### config.mk
export PLATFORM = asap7
export DESIGN_NAME = fifo_pop_streamer_flat
export DESIGN_NICKNAME = d
export VERILOG_FILES = /design/src/rtl/fifo_stream_pkg.sv /design/src/rtl/fifo_pop_streamer_if.sv /design/src/rtl/stream_buf.sv /design/src/rtl/fifo_pop_streamer.sv /design/src/flat_wrapper.sv
export SDC_FILE = /design/constraint.sdc
export NUM_CORES = 1
export LEC_CHECK = 0
export BUFFER_PORTS_ARGS = -buffer_cell BUFx4_ASAP7_75t_R
export CAP_MARGIN = 15
export CORE_ASPECT_RATIO = 1.1
export CORE_MARGIN = 2.5
export CORE_UTILIZATION = 25
export CORNER = BC
export CTS_CLUSTER_DIAMETER = 40
export DETAILED_ROUTE_END_ITERATION = 8
export PLACE_DENSITY_LB_ADDON = 0.2
export SLEW_MARGIN = 20
export SYNTH_ARGS = -nofsm -noshare
export SYNTH_HDL_FRONTEND = slang
export SYNTH_SLANG_ARGS = --single-unit
### constraint.sdc
# times in ps, capacitances in fF
create_clock -name clk -period 230 [get_ports clk]
set_input_delay 0 -clock clk [delete_from_list [all_inputs] [get_ports clk]]
set_output_delay 0 -clock clk [all_outputs]
set_load 1 [all_outputs]
### src/rtl/fifo_stream_pkg.sv
// Shared constants and types for the FIFO pop-side streamer.
package fifo_stream_pkg;

  localparam int STREAM_BUF_DEPTH = 3;

  typedef logic [1:0] buf_idx_t;

  // Circular index advance; wraps after the last entry.
  function automatic buf_idx_t next_idx(input buf_idx_t idx);
    return (idx == buf_idx_t'(STREAM_BUF_DEPTH - 1)) ? '0 : idx + 2'd1;
  endfunction

endpackage

### src/rtl/fifo_pop_streamer_if.sv
// FIFO pop port and valid/ready output stream, bundled for the streamer.
interface fifo_pop_streamer_if #(
  parameter int DATA_W = 4
);
  logic              fifo_empty_i;
  logic              fifo_pop_o;
  logic [DATA_W-1:0] fifo_data_i;
  logic              m_valid_o;
  logic [DATA_W-1:0] m_data_o;
  logic              m_ready_i;

  modport master (
    input  fifo_empty_i, fifo_data_i, m_ready_i,
    output fifo_pop_o, m_valid_o, m_data_o
  );

  modport slave (
    output fifo_empty_i, fifo_data_i, m_ready_i,
    input  fifo_pop_o, m_valid_o, m_data_o
  );
endinterface

### src/rtl/stream_buf.sv
// Three-entry circular output buffer with push, pop, clear and head-data view.
module stream_buf
  import fifo_stream_pkg::*;
#(
  parameter int DATA_W = 4
) (
  input  logic              clk,
  input  logic              reset,
  input  logic              clear,
  input  logic              push,
  input  logic [DATA_W-1:0] push_data,
  input  logic              pop,
  output buf_idx_t          count_o,
  output logic [DATA_W-1:0] head_data_o
);

  logic [DATA_W-1:0] mem_q [0:STREAM_BUF_DEPTH-1];
  logic [DATA_W-1:0] mem_d [0:STREAM_BUF_DEPTH-1];
  buf_idx_t          rd_idx_q, rd_idx_d;
  buf_idx_t          wr_idx_q, wr_idx_d;
  buf_idx_t          count_q, count_d;

  // NOTE: every always_comb output gets a default first so no latch is inferred.
  always_comb begin
    mem_d    = mem_q;
    rd_idx_d = rd_idx_q;
    wr_idx_d = wr_idx_q;
    count_d  = count_q;
    if (clear) begin
      rd_idx_d = '0;
      wr_idx_d = '0;
      count_d  = '0;
    end else begin
      if (push) begin
        mem_d[wr_idx_q] = push_data;
        wr_idx_d        = next_idx(wr_idx_q);
      end
      if (pop) begin
        rd_idx_d = next_idx(rd_idx_q);
      end
      case ({push, pop})
        2'b10:   count_d = count_q + 2'd1;
        2'b01:   count_d = count_q - 2'd1;
        default: count_d = count_q;
      endcase
    end
  end

  // NOTE: storage is not reset; the head is only observed while count is non-zero.
  always_ff @(posedge clk) begin
    mem_q <= mem_d;
    if (reset) begin
      rd_idx_q <= '0;
      wr_idx_q <= '0;
      count_q  <= '0;
    end else begin
      rd_idx_q <= rd_idx_d;
      wr_idx_q <= wr_idx_d;
      count_q  <= count_d;
    end
  end

  assign count_o     = count_q;
  assign head_data_o = mem_q[rd_idx_q];

  a_no_overflow: assert property (@(posedge clk) disable iff (reset)
    !(push && !pop && !clear && count_q == buf_idx_t'(STREAM_BUF_DEPTH)));

  a_no_underflow: assert property (@(posedge clk) disable iff (reset)
    !(pop && !clear && count_q == '0));

endmodule

### src/rtl/fifo_pop_streamer.sv
// Pops a registered-read FIFO and re-presents the words as a valid/ready stream.
module fifo_pop_streamer
  import fifo_stream_pkg::*;
#(
  parameter int DATA_W = 4,
  parameter int CNT_W  = 16
) (
  input  logic                clk,
  input  logic                reset,
  fifo_pop_streamer_if.master bus,
  input  logic                flush_i,
  output logic                busy_o,
  output logic [CNT_W-1:0]    word_cnt_o
);

  logic              inflight_q, inflight_d;
  logic              discard_q, discard_d;
  logic [CNT_W-1:0]  word_cnt_q, word_cnt_d;
  buf_idx_t          buf_count;
  logic [DATA_W-1:0] head_data;
  logic [2:0]        credit_used;
  logic              pop_req;
  logic              capture;
  logic              m_valid;
  logic              handshake;

  // Credit covers buffered plus in-flight words, so a pop never waits on m_ready_i.
  always_comb begin
    credit_used = {1'b0, buf_count} + {2'b00, inflight_q};
    pop_req     = ~bus.fifo_empty_i & ~flush_i & ~reset
                & (credit_used <= 3'(STREAM_BUF_DEPTH - 1));
    m_valid     = (buf_count != '0);
    capture     = inflight_q & ~discard_q & ~flush_i;
    handshake   = m_valid & bus.m_ready_i & ~flush_i;
    inflight_d  = pop_req;
    discard_d   = flush_i & inflight_q;
    word_cnt_d  = word_cnt_q + CNT_W'(handshake);
  end

  // NOTE: sequential state uses non-blocking assignments only.
  always_ff @(posedge clk) begin
    if (reset) begin
      inflight_q <= 1'b0;
      discard_q  <= 1'b0;
      word_cnt_q <= '0;
    end else begin
      inflight_q <= inflight_d;
      discard_q  <= discard_d;
      word_cnt_q <= word_cnt_d;
    end
  end

  stream_buf #(
    .DATA_W (DATA_W)
  ) u_buf (
    .clk         (clk),
    .reset       (reset),
    .clear       (flush_i),
    .push        (capture),
    .push_data   (bus.fifo_data_i),
    .pop         (handshake),
    .count_o     (buf_count),
    .head_data_o (head_data)
  );

  assign bus.fifo_pop_o = pop_req;
  assign bus.m_valid_o  = m_valid;
  assign bus.m_data_o   = m_valid ? head_data : '0;
  assign busy_o         = m_valid | inflight_q | ~bus.fifo_empty_i;
  assign word_cnt_o     = word_cnt_q;

endmodule
### src/flat_wrapper.sv
// flat-port wrapper written by rule: the top's interface ports become plain ports
module fifo_pop_streamer_flat import fifo_stream_pkg::*;
#(
  parameter int DATA_W = 4,
  parameter int CNT_W  = 16
)
  (clk, reset, flush_i, busy_o, word_cnt_o, bus_fifo_empty_i, bus_fifo_data_i, bus_m_ready_i, bus_fifo_pop_o, bus_m_valid_o, bus_m_data_o);
  fifo_pop_streamer_if #(.DATA_W(DATA_W)) bus_i ();
  input  logic clk;
  input  logic reset;
  input  logic flush_i;
  output logic busy_o;
  output logic [CNT_W-1:0] word_cnt_o;
  input wire logic [$bits(bus_i.fifo_empty_i)-1:0] bus_fifo_empty_i;
  input wire logic [$bits(bus_i.fifo_data_i)-1:0] bus_fifo_data_i;
  input wire logic [$bits(bus_i.m_ready_i)-1:0] bus_m_ready_i;
  output wire logic [$bits(bus_i.fifo_pop_o)-1:0] bus_fifo_pop_o;
  output wire logic [$bits(bus_i.m_valid_o)-1:0] bus_m_valid_o;
  output wire logic [$bits(bus_i.m_data_o)-1:0] bus_m_data_o;
  assign bus_i.fifo_empty_i = bus_fifo_empty_i;
  assign bus_i.fifo_data_i = bus_fifo_data_i;
  assign bus_i.m_ready_i = bus_m_ready_i;
  assign bus_fifo_pop_o = bus_i.fifo_pop_o;
  assign bus_m_valid_o = bus_i.m_valid_o;
  assign bus_m_data_o = bus_i.m_data_o;
  fifo_pop_streamer #(.DATA_W(DATA_W), .CNT_W(CNT_W)) u_core (.clk(clk), .reset(reset), .bus(bus_i), .flush_i(flush_i), .busy_o(busy_o), .word_cnt_o(word_cnt_o));
endmodule
# After elaboration in Yosys (flattened, before gate mapping)
# Index checks and enable logic that the tools add are counted.
# totals
out_inout_bits,23
reg_bits,36
inputBits,9
word_cells,54
# op_classes
addsub,6
n_reduce_logical,5
bitwise_logic,16
eq_ne,4
magnitude_cmp,4
muxes,10
# op_table
op,n
16-bit by 1-bit adder with 16-bit output,1
4-bit 2-to-1 mux,4
12-bit bitwise mux,1
1-bit bitwise AND,8
4-bit binary-select mux with 2-bit select,1
4-bit demux with 2-bit select,1
2-bit by 1-bit adder with 2-bit output (second input constant),3
2-bit equality test (second input constant),3
3-bit >= comparator (second input constant),2
2-bit NOT with 3-bit output,2
2-bit 2-to-1 mux,2
1-bit NOT,4
2-bit case mux with 2 select lines,1
2-bit nonzero test,2
2-bit by 1-bit adder with 3-bit output,1
3-bit by 2-bit <= comparator with 1-bit output (second input constant),1
3-bit by 1-bit < comparator with 1-bit output (second input constant),1
2-bit by 1-bit equality test with 1-bit output (second input constant),1
1-bit OR,2
2-bit AND reduction,1
2-bit OR reduction,1
2-bit by 1-bit subtractor with 2-bit output (second input constant),1
1-bit logical AND,1

# Depth between registers and ports, before layout
# Gate-level depths: netlist (run 1).
# depth
depth_word,6
depth_mapped,5
ltp_nobuf,5

# Hierarchy
# A second synthesis (run 1) with hierarchy kept.
# unflattened
cells_unflattened,218
hier_area_um2,26.740
# modules_own_cells
mod,cells_per_inst,area_each_um2,seq_area_each_um2,n_inst
fifo_pop_streamer,120,14.420,5.249,1
stream_buf,98,12.320,5.249,1

# Least setup slack after synthesis (run 1)
# Ideal clock, no wire load.
# synth_timing
path_type,register to register
start,"register u_core.word_cnt_q[0], in the netlist u_core.word_cnt_o[0]"
end,"register u_core.word_cnt_q[7], in the netlist u_core.word_cnt_o[7]"
arrival_time_ps,166.0
path_slack_ps,49.3
path_buffers,1
required_time_ps,215.3
setup_ps,14.7
path_stages_with_launch,6
synth_period_minus_slack_ps,180.7
path_cell_list,DFFHQNx1 > OR4x1 > OR5x2 > BUFx6f > OR3x1 > AOI21x1
# synth_via
elab_chain_cells,1
# synth_rtl
item,line_no,rtl
from (decl),fifo_pop_streamer.sv:18,"logic [CNT_W-1:0] word_cnt_q, word_cnt_d;"
from (signal assigned),fifo_pop_streamer.sv:49,word_cnt_q <= word_cnt_d;
16-bit by 1-bit adder with 16-bit output,fifo_pop_streamer.sv:37,word_cnt_d = word_cnt_q + CNT_W'(handshake);
# No other way between the ends.
# A chain may end at the register's enable or synchronous reset.

# Worst setup path after layout (run 1)
# Ends and elaborated chain as after synthesis.

==> results of run 1 <==
worst paths after layout:
kind,startpoint,to,slack (ps),cells past startpoint
worst max-delay path,u_core.word_cnt_o[0],u_core.word_cnt_o[7],32,5
worst min-delay path,bus_fifo_data_i[0],u_core.u_buf.mem_q[0],4,4
worst max register to register,u_core.word_cnt_o[0],u_core.word_cnt_o[7],32,5
worst min register to register,u_core.u_buf.mem_q[3],u_core.u_buf.mem_q[3],46,2
worst min-delay path, delay by kind of cell:
family / cells / cell delay (ps)
buffers and inverters: 3 / 42
AO/OA/AOI/OAI: 1 / 16
through the flow:
step	util [%]	setup WS, ps
final	33.2	32.3
after global routing	33.2	24.0
after CTS	33.2	32.4
after detailed placement	30.8	35.7
after global placement	30.8	37.4
after floorplan	-	49.3
state kept, by name (all words and copies together) (netlist names):
signal and flops:
u_core.word_cnt_o 16, u_core.u_buf.mem_q 12, u_core.inflight_q 1, u_core.u_buf.rd_idx_q 2
u_core.discard_q 1, u_core.u_buf.wr_idx_q 2, u_core.u_buf.count_o 2
routing by layer:
metal / up-vias / share of wire (%) / GRT usage, %
M1: 798 / - / -
M6: 0 / 0 / 0
M2: 1024 / 40 / 6.22
M3: 62 / 44 / 5.50
M5: 0 / 4.8 / 1.12
M7: - / 0 / 0
M4: 28 / 10 / 2.14
power groups by stage:
stage          Combinational, mW  Clock (mW)  Sequential, mW
2_1_floorplan             0.0411           0           0.265
3_3_place_gp              0.0518           0           0.265
3_5_place_dp              0.0517           0           0.265
4_1_cts                   0.0581       0.212           0.256
5_1_grt                   0.0608       0.217           0.257
6_report                  0.0576       0.207           0.256
final cells by class:
class	instances	area, um2	area share [%]
clock inverters	1	0.0729	0.221
clock buffers	7	1.04	3.14
multi-input cells	130	13.1	39.7
repair buffers	50	4.56	13.8
well taps	76	2.22	6.73
flip-flops and latches	36	10.5	31.9
inverters	34	1.49	4.51
cells in the final DEF, fill, tap and decap left out, types with 6 or more instances in the layout:
master,synthesis,layout
OAI21x1_ASAP7_75t_R,6,6
DFFHQNx1_ASAP7_75t_R,36,36
BUFx2_ASAP7_75t_R,8,23
AND3x1_ASAP7_75t_R,14,14
OA211x2_ASAP7_75t_R,6,6
OR5x1_ASAP7_75t_R,6,6
INVx1_ASAP7_75t_R,34,34
NOR2x1_ASAP7_75t_R,10,10
NAND2x1_ASAP7_75t_R,21,21
OA21x2_ASAP7_75t_R,23,23
BUFx4_ASAP7_75t_R,0,31
OR3x1_ASAP7_75t_R,11,11
kinds of logic after synthesis:
family / share of synthesized area, %
and+or+nand+nor: 29.2
buffers and inverters: 9.61
AOI/OAI and AO/OA: 19.1
xor gates and xnor gates: 1.84
DFF: 40.2
==> results.env, run 1 <==
SHARE_OF_LAYOUT_CELLS_ABOVE_DRIVE_STRENGTH_1_PCT=39.1
TOTAL_SWITCHING_POWER_mW=0.118
FINAL_MIN_PERIOD_OVER_CLOCK_PERIOD_PCT=85.9
FINISH.INSTANCE_AREA_UM2=33.0
DETAIL_ROUTE.WIRELENGTH.M2_UM=226
FINAL_PERIOD_MINUS_WORST_SETUP_SLACK_PS=198
CRIT_BUF_INV=1
TRITONCTS='done'
SYNTH.TOP_CELLS.BY_AREA='DFFHQNx1_ASAP7_75t_R 40%, OA21x2_ASAP7_75t_R 9.0%, NAND2x1_ASAP7_75t_R 7.0%'
NUMPLACEDINSTANCES=308
SYNTH.YOSYS.SEQ_AREA_SHARE_PCT=40.2
YOSYSWARNINGS=1
NETLIST_AREA_UM2=26.1
WORST_SLEW_PIN_SLEW_PS=81.8
POST-LAYOUT-TOTAL-POWER_mW=0.521
ANT_NETS=0
CTS_RESIZED=0
TOTAL_NETS_FINAL=266
ROUTEDWLPERCELL_UM=1.68
REPORT.FINAL.SETUP_VIOL=0
INITIAL_CORE_UTIL_PCT=26.3
POSTCTSSETUPREPAIRBUFS=0
TIMING.CRITICAL_PATH.CELLS='OR4x1, OR5x2, OR3x1, AOI21x1, BUFx2'
YS_TYPES=25
DRC_ERRORS=0
DIODES_INSERTED=0
YOSYS.AREA.TOP_TYPE='DFFHQNx1_ASAP7_75t_R'
HOLDCRITPATHCLASS='primary input to flop'
PWR-SHARE-COMB_PCT=11.1
FLOORPLAN.IO_PINS=32
MOST_USED_STANDARD_CELL_BY_INSTANCE_COUNT_AFTER_SYNTHESIS='DFFHQNx1_ASAP7_75t_R'
SEQ_POWER_SHARE_PCT=49.1
SYNTHESIS.INSTANCES=211
CRIT_REQUIRED_PS=264
YS_TOP_CELLS_BY_COUNT='36 x DFFHQNx1_ASAP7_75t_R, 34 x INVx1_ASAP7_75t_R, 23 x OA21x2_ASAP7_75t_R'
CP-START-KIND='flop'
DRV_SLEW=0
VIAS=1912
PLACE_AREA_UM2=30.5
ROUTE.M3.WL_UM=247
CLKSINKCOUNT=36
CRITICAL_PATH.MAX_FANOUT=14
TOTALNEGATIVESETUPSLACK_PS=0
MAPPEDNETLISTNETS=220
INTERNAL-POWER_mW=0.402
DOMINANTREGCELLSYNTH='DFFHQNx1_ASAP7_75t_R'
MAX_IR_DROP_VDD_uV=5320
GRT_MAX_DEGREE=16
RSZ0062_AT_GRT='false'
POSTSYNTHREGISTERBITS=36
POSTSYNTH.ASYNCRESETSHARE_PCT=0
GRT-OVFL-TOTAL=0
WORSTPATHARRIVAL_PS=232
INSERTION_DELAY_TO_THE_LATER_SINK_OF_THE_WORST_SKEW_PAIR_PS=39
VERTICAL_DIE_DIMENSION_UM=15.7
PLACE.DETAILED.HPWL_UM=414
WORST_PATH_TOP_CELL_FAMILY_BY_DELAY='simple AND/OR/NAND/NOR gates'
FILLCELLCOUNT=489
POWER.DENSITY_CELL_AREA_nW_PER_UM2=15800
CTSHOLDBUFFERS=18
PORT_BUFFERS=31
TOTAL_LEAKAGE_POWER_nW=20.6
AVGVIACOUNTPERCELL=5.72
DIE_W_UM=14.7
DRV_CAP=0
CRITPATHCAPTURETYPE='flop'
MAX_FREQ_MHz=5060
POST_SYNTH.CELL_AREA_AVG_UM2=0.124
CRITICAL-PATH-SLOWEST-CELL='OR5x2_ASAP7_75t_R'
CTSLONGESTPATHBUFFERS=2
CRITPATHKIND='flop to flop'
WHS_PS=3.64
FP.COREAREA_UM2=99.2
FINALWIRELENGTH_UM=560
CLK_TRANSITION_REPORTED_PATHS_PS=29
TRACK_USAGE_PCT=3.04
DETAILROUTE.WIRELENGTH.M4_UM=58
SLEW_HEADROOM_PCT=74.4
RUN_STATUS='completed'
DRT_FIRST_ITER_VIOLATIONS=36
FP-ROW-COUNT=38
FINAL_CELL_COUNT_NO_FILL=334
PLACE.GP.CONGESTION=0.535
CLOCK-ROOT-BUFFER='BUFx2_ASAP7_75t_R'
FLOORPLAN.DIE_AREA_UM2=232
FIRST_GLOBAL_VIAS=1861
FIN_WORST_SKEW_PS=3.03
SHARE_CLK_OF_TOTAL_POWER_PCT=39.8
CTS_INSERTED_BUFFERS=5
SYNTH_TOP_AREA_SHARE_PCT=40.2
CTS-HTREE-LEVELS=2
HOLD_VIOLATIONS=0
DETAILED_ROUTING_ITERATIONS_PASS_1=2
NETSWITCHINGFRACTION_PCT=22.7
GRT_PASS1_WL_UM=900
CP_SLOWEST_STAGE_DELAY_PS=61
AREAGROWTHSYNTHTOFINISH_PCT=26.3
(Power assumes the default switching activity.)
==> run 2: changes to the inputs <==
--- a/config.mk
+++ b/config.mk
@@ -13,6 +13,7 @@
 export CORNER = BC
 export CTS_CLUSTER_DIAMETER = 40
 export DETAILED_ROUTE_END_ITERATION = 8
+export MAX_ROUTING_LAYER = M5
 export PLACE_DENSITY_LB_ADDON = 0.2
 export SLEW_MARGIN = 20
 export SYNTH_ARGS = -nofsm -noshare
==> run 2 against run 1 <==
  * Clock power about the same
  * First-iteration DRC count decreased by 2.8%
  * Sequential power about the same
  * Via count decreased by 2.6%
  * Cell area unchanged
  * Count of clock-buffer cells in the layout unchanged
  * Register-to-register slack got worse by 2 ps
==> results.env, run 2 (synthesized netlist as in run 1, its figures left out) <==
TIMING.CRITICAL_PATH.CELLS='OR4x1, OR5x2, OR3x1, AOI21x1, BUFx2'
CRIT_PATH_START='u_core.word_cnt_o[0]'
VIAS=1863  # -2.6%
WORST_SLEW_PIN_SLEW_PS=81.7  # -0.107 ps
WORST_PATH_TOP_CELL_FAMILY_BY_DELAY='simple AND/OR/NAND/NOR gates'
MAX_IR_DROP_VDD_uV=4000  # -25%
CRIT_REQUIRED_PS=263  # about the same
GRT_PASS1_WL_UM=894  # -0.67%
DRV_CAP=0  # unchanged
LENGTH_IN_CELLS_OF_THE_WORST_REG_TO_REG_PATH=5  # unchanged
CRIT_BUF_INV=1  # unchanged
WORSTPATHARRIVAL_PS=233  # about the same
NETSWITCHINGFRACTION_PCT=22.8  # +0.084 points
ROUTEDWLPERCELL_UM=1.68  # +0.36%
INTERNAL-POWER_mW=0.403  # about the same
DETAILED_ROUTING_ITERATIONS_PASS_1=3  # +1
INSERTION_DELAY_TO_THE_LATER_SINK_OF_THE_WORST_SKEW_PAIR_PS=39  # about the same
CRITPATHKIND='flop to flop'
FINAL_PERIOD_MINUS_WORST_SETUP_SLACK_PS=200  # +2.25 ps
RUN_STATUS='completed'
AVGVIACOUNTPERCELL=5.58  # -2.6%
FP.COREAREA_UM2=99.2  # unchanged
CRITICAL_PATH.MAX_FANOUT=14  # unchanged
CP_SLOWEST_STAGE_DELAY_PS=61  # about the same
CTSLONGESTPATHBUFFERS=2  # unchanged
HOLDCRITPATHCLASS='primary input to flop'
FINAL_COMMON_CELL='DFFHQNx1_ASAP7_75t_R'
CLOCK-ROOT-BUFFER='BUFx2_ASAP7_75t_R'
CRITPATHCAPTURETYPE='flop'
TRITONCTS='done'
WORSTHOLDSTART='bus_fifo_data_i[0]'
CLK_TRANSITION_REPORTED_PATHS_PS=30  # about the same
MIN_TO='u_core.u_buf.mem_q[0]'
PLACE.DETAILED.HPWL_UM=415  # +0.24%
FIRST_GLOBAL_VIAS=1852  # -0.48%
FP-ROW-COUNT=38  # unchanged
R2R_END='u_core.word_cnt_o[14]'
PLACE.GP.CONGESTION=0.576  # +7.8%
CP-START-KIND='flop'
DIE_W_UM=14.7  # unchanged
WORST_SLACK_PS=30.1  # -2.25 ps
DRT_FIRST_ITER_VIOLATIONS=35  # -2.8%
REPORT.FINAL.SETUP_VIOL=0  # unchanged
LAYOUT.CELLS.MOST_COMMON_LIST='36 x DFFHQNx1_ASAP7_75t_R, 34 x INVx1_ASAP7_75t_R, 31 x BUFx4_ASAP7_75t_R'
DETAILROUTE.WIRELENGTH.M4_UM=62  # +6.9%
MAX_FREQ_MHz=5000  # -1.1%
REG2REG_SETUP_SLACK_PS=30  # -2 ps
SLEW_HEADROOM_PCT=74.5  # about the same
VERTICAL_DIE_DIMENSION_UM=15.7  # unchanged
FINALWIRELENGTH_UM=562  # +0.36%
INITIAL_CORE_UTIL_PCT=26.3  # unchanged
GRT-OVFL-TOTAL=0  # unchanged
FLOORPLAN.IO_PINS=32  # unchanged
PORT_BUFFERS=31  # unchanged
CTS_INSERTED_BUFFERS=5  # unchanged
DETAIL_ROUTE.WIRELENGTH.M2_UM=226  # unchanged
AREAGROWTHSYNTHTOFINISH_PCT=26.3  # unchanged
ANT_NETS=0  # unchanged
GRT_MAX_DEGREE=16  # unchanged
FINAL_MIN_PERIOD_OVER_CLOCK_PERIOD_PCT=86.9  # +0.98 points
SHARE_CLK_OF_TOTAL_POWER_PCT=39.9  # about the same
FIN_WORST_SKEW_PS=3.51  # +0.472 ps
FLOORPLAN.DIE_AREA_UM2=232  # unchanged
CTS-HTREE-LEVELS=2  # unchanged
REGTOREGSTARTPOINT='u_core.word_cnt_o[0]'
SHARE_OF_LAYOUT_CELLS_ABOVE_DRIVE_STRENGTH_1_PCT=39.1  # unchanged
POSTCTSSETUPREPAIRBUFS=0  # unchanged
RSZ0062_AT_GRT='false'
TOTAL_NETS_FINAL=266  # unchanged
PWR-SHARE-COMB_PCT=11.1  # about the same
POST-PLACE-WS_PS=36.2  # +0.516 ps
TRACK_USAGE_PCT=3.94  # +0.90 points
TOTAL_LEAKAGE_POWER_nW=20.6  # unchanged
HOLD_VIOLATIONS=0  # unchanged
CLKSINKCOUNT=36  # unchanged
DRV_SLEW=0  # unchanged
TOTAL_SWITCHING_POWER_mW=0.119  # +0.49%
WORST_HOLD_PATH_DEPTH=4  # unchanged
LARGEST_REGISTER_FF_COUNT=16  # unchanged
SEQ_POWER_SHARE_PCT=49.1  # about the same
DRC_ERRORS=0  # unchanged
POST-LAYOUT-TOTAL-POWER_mW=0.522  # +0.12%
TOTALNEGATIVESETUPSLACK_PS=0  # unchanged
DIODES_INSERTED=0  # unchanged
CRITICAL-PATH-SLOWEST-CELL='OR5x2_ASAP7_75t_R'
WHS_PS=3.53  # -0.106 ps
ROUTE.M3.WL_UM=250  # +1.2%
POST-ROUTE-UTIL_PCT=33.2  # unchanged
POWER.DENSITY_CELL_AREA_nW_PER_UM2=15800  # +0.12%
run 2: cell counts in the layout (fill, tap and decap cells not counted):
Identical to the previous run, type by type.
run 2: per-stage QoR:
| step | cells | cell area, um2 |
|---|---|---|
| 2_1_floorplan | 211 | 26.1 |
| 3_3_place_gp | 308 | 30.5 |
| 3_5_place_dp | 308 | 30.5 |
| 4_1_cts | 334 | 33.0 |
| 5_1_grt | 334 | 33.0 |
| 6_report | 334 | 33.0 |
run 2: worst reg2reg max path, stage delays in order (launching register included):
cell	delay, ps
DFFHQNx1_ASAP7_75t_R	48
OR4x1_ASAP7_75t_R	30
OR5x2_ASAP7_75t_R	61
OR3x1_ASAP7_75t_R	32
AOI21x1_ASAP7_75t_R	9
BUFx2_ASAP7_75t_R	14
run 2: worst max path at each step:
stage,depth (start not counted),endpoint
after floorplan,5,u_core.word_cnt_o[7]
after global placement,4,u_core.word_cnt_o[6]
after detailed placement,4,u_core.word_cnt_o[6]
after CTS,5,u_core.word_cnt_o[14]
after global routing,5,u_core.word_cnt_o[14]
final,5,u_core.word_cnt_o[14]
run 2: final cells by class:
cell class              instances  area, um2
fillers                       483       66.2
well taps                      76       2.22
flip-flops and latches         36       10.5
multi-input cells             130       13.1
repair buffers                 50       4.56
inverters                      34       1.49
clock buffers                   7       1.04
clock inverters                 1     0.0729
run 2: power groups by stage:
stage          combinational (mW)  clock, mW  sequential (mW)
3_5_place_dp               0.0516          0            0.265
6_report                   0.0577      0.208            0.256
2_1_floorplan              0.0411          0            0.265
3_3_place_gp               0.0518          0            0.265
4_1_cts                    0.0581      0.211            0.256
5_1_grt                    0.0606      0.218            0.257
run 2: what timing repair did:
action                    CTS  global route
hold endpoints to repair   23             0
hold buffers               18             0
resized for setup           0             0
run 2: routing by layer:
layer	GRT usage, %	share of wire (%)	up-vias
M4	2.14	11	21
M7	-	0	-
M2	6.13	40	967
M6	-	0	0
M5	1.00	3.9	0
M3	5.60	44	77
M1	-	-	798
